[src/rtl/qs_cmd_pkg.sv]
`default_nettype none
// ============================================================================
//  Module   : qs_cmd_pkg
//  Purpose  : Shared constants for the SPI command decoder: opcodes, frame
//             field positions, status-word constants and a status-word builder.
//  Ports    : none (package)
//  Revision : 1.0 - initial release
// ============================================================================
package qs_cmd_pkg;

    // Opcodes carried in the frame's top nibble; anything above OP_STOP is invalid
    localparam logic [3:0] OP_NOP         = 4'd0;
    localparam logic [3:0] OP_SET_PERIOD  = 4'd1;
    localparam logic [3:0] OP_SET_STEPS   = 4'd2;
    localparam logic [3:0] OP_SET_ENABLE  = 4'd3;
    localparam logic [3:0] OP_READ_POS    = 4'd4;
    localparam logic [3:0] OP_READ_STATUS = 4'd5;
    localparam logic [3:0] OP_STOP        = 4'd6;

    // Frame field bit positions
    localparam int OPC_HI   = 31;
    localparam int OPC_LO   = 28;
    localparam int AXIS_HI  = 27;
    localparam int AXIS_LO  = 26;
    localparam int RSVD_BIT = 25;
    localparam int PAR_BIT  = 24;
    localparam int DATA_LO  = 0;

    // Status-word identification byte
    localparam logic [7:0] MAGIC = 8'hA5;

    // Response words for rejected frames
    localparam logic [31:0] ERR_WORD     = 32'hFFFF_FFFF;
    localparam logic [31:0] PAR_ERR_WORD = 32'hFFFF_FFFE;

    // Status word layout: [31:24] magic, [23:16] err_cnt, [15:8] frame_cnt,
    // [7:4] busy flags, [3:0] enables
    function automatic logic [31:0] status_word(
        input logic [7:0] magic,
        input logic [7:0] err_cnt,
        input logic [7:0] frame_cnt,
        input logic [3:0] busy,
        input logic [3:0] enable
    );
        return {magic, err_cnt, frame_cnt, busy, enable};
    endfunction

endpackage : qs_cmd_pkg
`default_nettype wire

[src/rtl/qs_axis_regs.sv]
`default_nettype none
// ============================================================================
//  Module   : qs_axis_regs
//  Purpose  : Period / step-count registers and one-cycle load / stop strobes
//             for a single stepper axis.
//  Ports    : clk, rst_n          - clock, async active-low reset
//             data                - payload of the decoded frame
//             set_period          - write period register this cycle
//             set_steps           - write steps register and strobe load
//             stop                - strobe stop
//             period, steps       - registered axis configuration
//             load_pulse          - one-cycle strobe after a steps write
//             stop_pulse          - one-cycle strobe after a stop command
//  Revision : 1.0 - initial release
// ============================================================================
module qs_axis_regs
    import qs_cmd_pkg::*;
#(
    parameter int DATA_W = 24
) (
    input  logic              clk,
    input  logic              rst_n,
    input  logic [DATA_W-1:0] data,
    input  logic              set_period,
    input  logic              set_steps,
    input  logic              stop,
    output logic [DATA_W-1:0] period,
    output logic [DATA_W-1:0] steps,
    output logic              load_pulse,
    output logic              stop_pulse
);

    logic [DATA_W-1:0] r_period;
    logic [DATA_W-1:0] r_steps;
    logic              r_load;
    logic              r_stop;

    always_ff @(posedge clk or negedge rst_n) begin
        if (!rst_n) begin
            r_period <= '0;
            r_steps  <= '0;
            r_load   <= 1'b0;
            r_stop   <= 1'b0;
        end else begin
            // Strobes follow their request by one edge and drop the next cycle
            r_load <= set_steps;
            r_stop <= stop;
            if (set_period) begin
                r_period <= data;
            end
            if (set_steps) begin
                r_steps <= data;
            end
        end
    end

    assign period     = r_period;
    assign steps      = r_steps;
    assign load_pulse = r_load;
    assign stop_pulse = r_stop;

endmodule : qs_axis_regs
`default_nettype wire

[src/rtl/qs_cmd_decoder.sv]
`default_nettype none
// ============================================================================
//  Module   : qs_cmd_decoder
//  Purpose  : Decodes completed 32-bit SPI frames into per-axis stepper
//             registers and command strobes, and prepares the response word
//             shifted out during the next frame.
//  Ports    : clk, rst_n          - clock, async active-low reset
//             rx_data, rx_ready   - completed frame and its level-valid flag
//             tx_data             - response word for the next frame
//             pos_in, busy_in     - per-axis position and motion-active flags
//             period_out          - per-axis step period
//             steps_out           - per-axis move length
//             enable_out          - per-axis driver enable
//             load_pulse          - one-cycle move-start strobe per axis
//             stop_pulse          - one-cycle abort strobe per axis
//             err_cnt             - saturating rejected-frame count
//  Options  : QS_CMD_PARITY_EN    - check even parity over the whole frame
//  Revision : 1.0 - initial release
// ============================================================================
module qs_cmd_decoder #(
    parameter int         NUM_AXES = 4,
    parameter int         DATA_W   = 24,
    parameter logic [7:0] MAGIC    = qs_cmd_pkg::MAGIC
) (
    input  logic                       clk,
    input  logic                       rst_n,
    input  logic [31:0]                rx_data,
    input  logic                       rx_ready,
    output logic [31:0]                tx_data,
    input  logic [127:0]               pos_in,
    input  logic [3:0]                 busy_in,
    output logic [NUM_AXES*DATA_W-1:0] period_out,
    output logic [NUM_AXES*DATA_W-1:0] steps_out,
    output logic [3:0]                 enable_out,
    output logic [NUM_AXES-1:0]        load_pulse,
    output logic [NUM_AXES-1:0]        stop_pulse,
    output logic [7:0]                 err_cnt
);

    import qs_cmd_pkg::*;

    logic              r_rdy_d;
    logic [7:0]        r_frame_cnt;
    logic [7:0]        r_err_cnt;
    logic [3:0]        r_enable;
    logic [31:0]       r_tx;

    logic              w_accept;
    logic [3:0]        w_op;
    logic [1:0]        w_axis;
    logic [DATA_W-1:0] w_data;
    logic              w_par_ok;
    logic              w_op_valid;
    logic              w_cmd;
    logic [31:0]       w_pos_sel;
    logic              w_unused_rsvd;

    // rx_ready is a level held for the rest of the cs-low period, so only its
    // rising edge starts a decode. r_rdy_d resets high so a frame already
    // complete at reset release is ignored.
    assign w_accept = rx_ready & ~r_rdy_d;

    assign w_op   = rx_data[OPC_HI:OPC_LO];
    assign w_axis = rx_data[AXIS_HI:AXIS_LO];
    assign w_data = rx_data[DATA_LO +: DATA_W];

    // Reserved bits are intentionally not decoded
    assign w_unused_rsvd = ^rx_data[RSVD_BIT:PAR_BIT];

`ifdef QS_CMD_PARITY_EN
    // Even parity: the XOR of all 32 frame bits, parity bit included, is zero
    assign w_par_ok = ~(^rx_data);
`else
    assign w_par_ok = 1'b1;
`endif

    assign w_op_valid = (w_op <= OP_STOP);
    assign w_cmd      = w_accept & w_par_ok & w_op_valid;

    // Position word of the addressed axis, sampled in the accept cycle
    assign w_pos_sel = pos_in[{w_axis, 5'b00000} +: 32];

    generate
        for (genvar a = 0; a < NUM_AXES; a++) begin : g_axis
            logic w_hit;
            assign w_hit = w_cmd & (w_axis == 2'(a));

            qs_axis_regs #(
                .DATA_W (DATA_W)
            ) u_axis_regs (
                .clk        (clk),
                .rst_n      (rst_n),
                .data       (w_data),
                .set_period (w_hit & (w_op == OP_SET_PERIOD)),
                .set_steps  (w_hit & (w_op == OP_SET_STEPS)),
                .stop       (w_hit & (w_op == OP_STOP)),
                .period     (period_out[a*DATA_W +: DATA_W]),
                .steps      (steps_out[a*DATA_W +: DATA_W]),
                .load_pulse (load_pulse[a]),
                .stop_pulse (stop_pulse[a])
            );
        end
    endgenerate

    always_ff @(posedge clk or negedge rst_n) begin
        if (!rst_n) begin
            r_rdy_d     <= 1'b1;
            r_frame_cnt <= 8'd0;
            r_err_cnt   <= 8'd0;
            r_enable    <= 4'd0;
            r_tx        <= 32'd0;
        end else begin
            r_rdy_d <= rx_ready;
            if (w_accept) begin
                // Every accepted frame counts, rejected ones included
                r_frame_cnt <= r_frame_cnt + 8'd1;
                if (!w_par_ok) begin
                    r_tx <= PAR_ERR_WORD;
                    if (r_err_cnt != 8'hFF) begin
                        r_err_cnt <= r_err_cnt + 8'd1;
                    end
                end else if (!w_op_valid) begin
                    r_tx <= ERR_WORD;
                    if (r_err_cnt != 8'hFF) begin
                        r_err_cnt <= r_err_cnt + 8'd1;
                    end
                end else begin
                    case (w_op)
                        OP_READ_POS: begin
                            r_tx <= w_pos_sel;
                        end
                        OP_READ_STATUS: begin
                            // Reports counters as they stood before this frame
                            r_tx <= status_word(MAGIC, r_err_cnt, r_frame_cnt,
                                                busy_in, r_enable);
                        end
                        OP_SET_ENABLE: begin
                            r_enable <= rx_data[3:0];
                            r_tx     <= rx_data;
                        end
                        default: begin
                            // Write and strobe commands acknowledge by echo
                            r_tx <= rx_data;
                        end
                    endcase
                end
            end
        end
    end

    assign tx_data    = r_tx;
    assign enable_out = r_enable;
    assign err_cnt    = r_err_cnt;

endmodule : qs_cmd_decoder
`default_nettype wire

[config.mk]
export PLATFORM = asap7
export DESIGN_NAME = qs_cmd_decoder
export DESIGN_NICKNAME = d
export VERILOG_FILES = /design/src/rtl/qs_cmd_pkg.sv /design/src/rtl/qs_axis_regs.sv /design/src/rtl/qs_cmd_decoder.sv
export SDC_FILE = /design/constraint.sdc
export NUM_CORES = 1
export LEC_CHECK = 0
export ABC_AREA = 1
export BUFFER_PORTS_ARGS = -buffer_cell BUFx2_ASAP7_75t_R
export CORE_AREA = 0.5 0.5 21 21.2
export CORNER = TC
export CTS_CLUSTER_DIAMETER = 25
export CTS_CLUSTER_SIZE = 25
export DETAILED_ROUTE_END_ITERATION = 16
export DIE_AREA = 0 0 21.5 21.7
export MAX_ROUTING_LAYER = M5
export PLACE_DENSITY_LB_ADDON = 0.15
export SETUP_SLACK_MARGIN = 50.0
export SLEW_MARGIN = 15
export SYNTH_ARGS = -nofsm -noshare
export SYNTH_HDL_FRONTEND = slang
export SYNTH_SLANG_ARGS = --single-unit
[constraint.sdc]
# times in ps, capacitances in fF
create_clock -name clk -period 293 [get_ports clk]
set_clock_uncertainty 20 [all_clocks]
set_input_delay 0 -clock clk [delete_from_list [all_inputs] [get_ports clk]]
set_output_delay 0 -clock clk [all_outputs]
set_load 10 [all_outputs]
Yosys cells after proc, flatten, opt, wreduce, memory -nomap -nowiden:

Index checks and enable logic that the tools add are counted.
W data, S select, Z words.

* flip-flop bits (word level): 253
* bits in latches: 0
* memory bits (writable): 0
* ROM bits: 0
* bits of input ports: 167
* output and inout port bits: 244
* memories kept: 0

* add/sub/neg operators: 2
* multipliers: 0
* divide/modulo/power cells: 0
* $lt $le $gt $ge: 1
* equality and inequality tests: 10
* shifts and indexed selects: 1
* multiplexer cells: 2
* bitwise operators: 20
* reduce and logical (&&, ||, !) cells: 3

Operators with widths (number)
* $shiftx A128 B8 Y32: 1
* $pmux W32 S2: 1
* $mux W32: 1
* $and A1 B1 Y1: 18
* $add A8 B1 Y8 const B: 2
* $eq A4 B3 Y1 const B: 3
* $eq A4 B2 Y1 const B: 2
* $ne A8 B8 Y1 const B: 1
* $reduce_and A3 Y1: 2
* $eq A2 B2 Y1 const B: 2
* $eq A4 B1 Y1 const B: 1
* $le A4 B3 Y1 const B: 1
* $eq A2 B1 Y1 const B: 1
* $logic_not A2 Y1: 1
* $not A1 Y1: 2

Longest topological paths before layout:

* depth after elaboration: 5
* mapped depth: 9
* gate-level depth less buffers: 7

Hierarchy:

From an unflattened synthesis, not the netlist that was laid out.

* cell total of the unflattened synthesis: 1297
* area, all modules: 195.080 µm²

Modules (own cells, without submodules)
* qs_axis_regs: instances 4, cells each 207, area each 33.082 µm², sequential area each 18.954 µm²
* qs_cmd_decoder: instances 1, cells each 469, area each 62.752 µm², sequential area each 20.091 µm²

Worst setup path after synthesis:

Ideal clock, no wire load.

* path type: flip-flop to flip-flop
* start point: register r_rdy_d
* end point: register g_axis[2].u_axis_regs.r_steps[13]
* setup time: 26.9 ps
* arrival: 238.7 ps
* data required time: 246.1 ps
* setup slack: 7.3 ps
* stages on the path, launching flop included: 8
* period minus slack after synthesis: 285.7 ps
* path through: DFFASRHQNx1 -> AND2x2 -> OAI21x1 -> NOR2x1 -> BUFx3 -> BUFx3 -> NAND3x1 -> OAI21x1

* cells in the longest elaborated chain, start to end: 5

RTL lines
* from (decl): RTL line qs_cmd_decoder.sv:42 `logic r_rdy_d;`
* from (signal assigned): RTL line qs_cmd_decoder.sv:113 `r_rdy_d <= rx_ready;`
* $not A1 Y1: RTL line qs_cmd_decoder.sv:61 `assign w_accept = rx_ready & ~r_rdy_d;`
* $and A1 B1 Y1: RTL line qs_cmd_decoder.sv:61
* $and A1 B1 Y1: RTL line qs_cmd_decoder.sv:78 `assign w_cmd = w_accept & w_par_ok & w_op_valid;`
* $and A1 B1 Y1: RTL line qs_cmd_decoder.sv:86 `assign w_hit = w_cmd & (w_axis == 2'(a));`
* $and A1 B1 Y1: RTL line qs_cmd_decoder.sv:95 `.set_steps (w_hit & (w_op == OP_SET_STEPS)),`
* to (signal assigned): RTL line qs_axis_regs.sv:52 `r_steps <= data;`
* to (decl): RTL line qs_axis_regs.sv:34 `logic [DATA_W-1:0] r_steps;`

Every way passes these cells.
A chain may end at the register's enable or synchronous reset.

Worst setup path in the final report:

* start point: register r_rdy_d
* end point: register g_axis[2].u_axis_regs.r_period[16]

* cells in the longest elaborated chain, start to end: 5

RTL lines
* $not A1 Y1: RTL line qs_cmd_decoder.sv:61
* $and A1 B1 Y1: RTL line qs_cmd_decoder.sv:61
* $and A1 B1 Y1: RTL line qs_cmd_decoder.sv:78
* $and A1 B1 Y1: RTL line qs_cmd_decoder.sv:86
* $and A1 B1 Y1: RTL line qs_cmd_decoder.sv:94 `.set_period (w_hit & (w_op == OP_SET_PERIOD)),`
* to (signal assigned): RTL line qs_axis_regs.sv:49 `r_period <= data;`
* to (decl): RTL line qs_axis_regs.sv:33 `logic [DATA_W-1:0] r_period;`

Every way passes these cells.

==> flow_summary.toml <==
[outcome]
status = "complete, no violations"

[power]
irDropWorstVdd_mv = 4.903
swShare_pct = 42.32
p_comb_share_pct = 45.1
p_int_mw = 1.730
p_sw_mw = 1.269
power_leakage_nw = 307.5
p_per_area_nw_per_um2 = 8929
seq_power_share_pct = 38.5
clkPwrFrac_pct = 16.5

[floorplanning]
die_w_um = 21.50
rows = 76
io_pins = 411
dieArea_um2 = 466.6
initial_core_util_pct = 49.21
die_h_um = 21.70
core_area_um2 = 418.9

[run]
drv_cap = 0

[worst_setup_path]
cp_max_fo = 6
cp-start-kind = "flip-flop"
worstPathArrival_ps = 332
endpoint_kind = "flip-flop"
path_class = "flip-flop to flip-flop"
cp.required_ps = 347

[yosys]
ys_seq_area_share_pct = 46.53
synth-simple-area-share_pct = 20.59
synth_comb_area_leader = "compound AO/OA/AOI/OAI gates"
synth_top_area_share_pct = 46.53
synth_compound_area_share_pct = 21.76
synth_ff_type = "DFFASRHQNx1"
async_reset_ff_share_pct = 100.0
syn_area_per_cell_um2 = 0.1544
yosys.area_share.adder_pct = 0
netlist_area_um2 = 206.1
synth_seq_cells = 253
synth_largest_area_cell = "DFFASRHQNx1"
yosysWarnings = 1
ys_top_cells_by_area = "DFFASRHQNx1, NAND3x1, OAI21x1"
synthCells = 1335
synthXorXnorAreaFrac_pct = 0.7003
synth_cell_types = 26

[finish]
layout-area-overhead-vs-synth_pct = 62.98
final_area_um2 = 335.9
layout-drive-gt1-share_pct = 52.64
layout_commonest_cell = "BUFx2"
num_antenna_cells = 0
nets = 2984
fill_cells = 1605
finish.utilization_pct = 80.20
layout_common_cells = "BUFx2, BUFx3, DFFASRHQNx1, TIEHIx1, INVx1"

[detailed_routing]
detail_route.iter0.violations = 430
vias = 21110
ant_nets = 0
routedWlPerCell_um = 2.683
firstDrtPassIters = 4
wl_m4_um = 1292
wl_um = 7966
wl_m2_um = 2167
avgViaCountPerCell = 7.108
wl_m3_um = 4025
drc = 0

[sta]
rsz0062_at_grt = "true"
tightest_slew_ps = 264.0
tns_ps = 0
period_share_pct = 94.98
maxSlewViolCount = 0
max_clock_freq_ghz = 3.593
finalHoldViolCount = 0
relSlewSlack_pct = 17.51
finalCriticalPeriod_ps = 278.3
setup_viol_count_final = 0

[global_route]
grt_usage_pct = 22.07
grt_pass1_wl_um = 9879
grt_pass1_vias = 16960
gr-total-overflow = 0
grt_max_degree = 59

[clocking]
cts-root-buf = "BUFx4"
numCtsBuffers = 14
cts.sinks = 253
clock_path_buffers = 3
clk_latency_ps = 95
path_clk_slew_ps = 30
cts_tree = "built"
h-tree-depth = 1

[placement]
dpl.hpwl_um = 4011
place.gp.congestion = 0.6379
place_area_um2 = 251.4
io_buffer_count = 410

[hold_path]
hp-class = "input port to flip-flop"
-- power groups by stage --
stage	clock [mW]	sequential (mW)	combinational (mW)
4_1_cts	0.490	1.15	1.13
3_5_place_dp	0	1.18	0.966
2_1_floorplan	0	1.17	0.732
3_3_place_gp	0	1.18	0.960
6_report	0.495	1.15	1.35
5_1_grt	0.512	1.16	1.38
-- per-layer routing --
| metal | vias up | GRT usage, % | part of all wire, % |
|---|---|---|---|
| M2 | 11120 | 38.83 | 27 |
| M7 | - | - | 0 |
| M3 | 2558 | 35.83 | 51 |
| M4 | 475 | 4.308 | 16 |
| M6 | 0 | - | 0 |
| M5 | 0 | 3.962 | 6.0 |
| M1 | 6955 | - | - |
-- flip-flops by register name, indices dropped and copies added (netlist names) --
signal,count
g_axis.u_axis_regs.period,96
g_axis.u_axis_regs.steps,96
tx_data,32
err_cnt,8
r_frame_cnt,8
enable_out,4
g_axis.u_axis_regs.load_pulse,4
g_axis.u_axis_regs.stop_pulse,4
r_rdy_d,1
-- repair_timing --
item                                    in CTS  in global routing
pin swaps                                   21                 21
setup buffers                               20                 89
gates cloned                                29                  3
endpoints found under the setup margin     284                423
endpoints found under the hold margin      502                 32
hold buffers                               434                278
-- Yosys cell counts, drive strengths merged (16+ instances only) --
master	n
OAI21	205
AND2	41
AO21	32
AOI21	38
BUF	121
NAND3	193
AO22	16
NOR2	62
AOI211	24
DFFASRHQN	253
INV	264
AOI22	48
-- cells by family (layout without fill, tap and decap cells) --
kind of cell    Yosys count  in the layout
xor+xnor                  9              9
compound gates          367            367
buf+inv                 385           1603
flops                   253            253
other cells               1            253
simple gates            320            332
-- worst paths after layout --
path                                                             from                                      endpoint  slack, ps  depth (start not counted)
max                                                 r_rdy_d$_DFF_PN1_  g_axis[2].u_axis_regs.period[16]$_DFFE_PN0P_         15                          7
min                                                        pos_in[26]                       tx_data[26]$_DFFE_PN0P_          4                          8
max reg2reg                                         r_rdy_d$_DFF_PN1_  g_axis[2].u_axis_regs.period[16]$_DFFE_PN0P_         15                          7
min reg2reg                g_axis[2].u_axis_regs.steps[1]$_DFFE_PN0P_    g_axis[2].u_axis_regs.steps[1]$_DFFE_PN0P_         35                          1
max in group asynchronous                                       rst_n                             r_rdy_d$_DFF_PN1_         81                          8
min in group asynchronous                                       rst_n   g_axis[0].u_axis_regs.period[8]$_DFFE_PN0P_         12                          8
-- layout make-up --
class | instances | area, um2 | share of cell area [%]
Sequential cell | 253 | 95.91 | 28.55
Clock buffer | 15 | 2.406 | 0.7162
Tie cell | 253 | 11.07 | 3.294
Clock inverter | 1 | 0.4374 | 0.1302
Timing Repair Buffer | 1323 | 111.2 | 33.11
Tap cell | 152 | 4.432 | 1.320
Multi-Input combinational cell | 708 | 98.66 | 29.37
Inverter | 264 | 11.77 | 3.503
-- through the flow --
step / hold WS (ps) / setup WS, ps / power, mW / instances
global placement: -9.141 / 14.21 / 2.139 / 2100
CTS: -80.08 / 22.06 / 2.766 / 2599
finish: 3.676 / 14.70 / 2.999 / 2969
detailed placement: -10.02 / 10.60 / 2.146 / 2100
global route: 0.7494 / 10.58 / 3.045 / 2969
floorplan: -46.67 / 25.09 / 1.898 / 1587
-- critical path: stages (launching register included) --
cell and delay, ps:
DFFASRHQNx1 66, AND2x4 25, OAI21x1 20, NOR2x1 31, BUFx3 31, AND2x4 26, BUFx6f 23, OAI21x1 13
No activity file was read; power rests on OpenSTA's default activity.
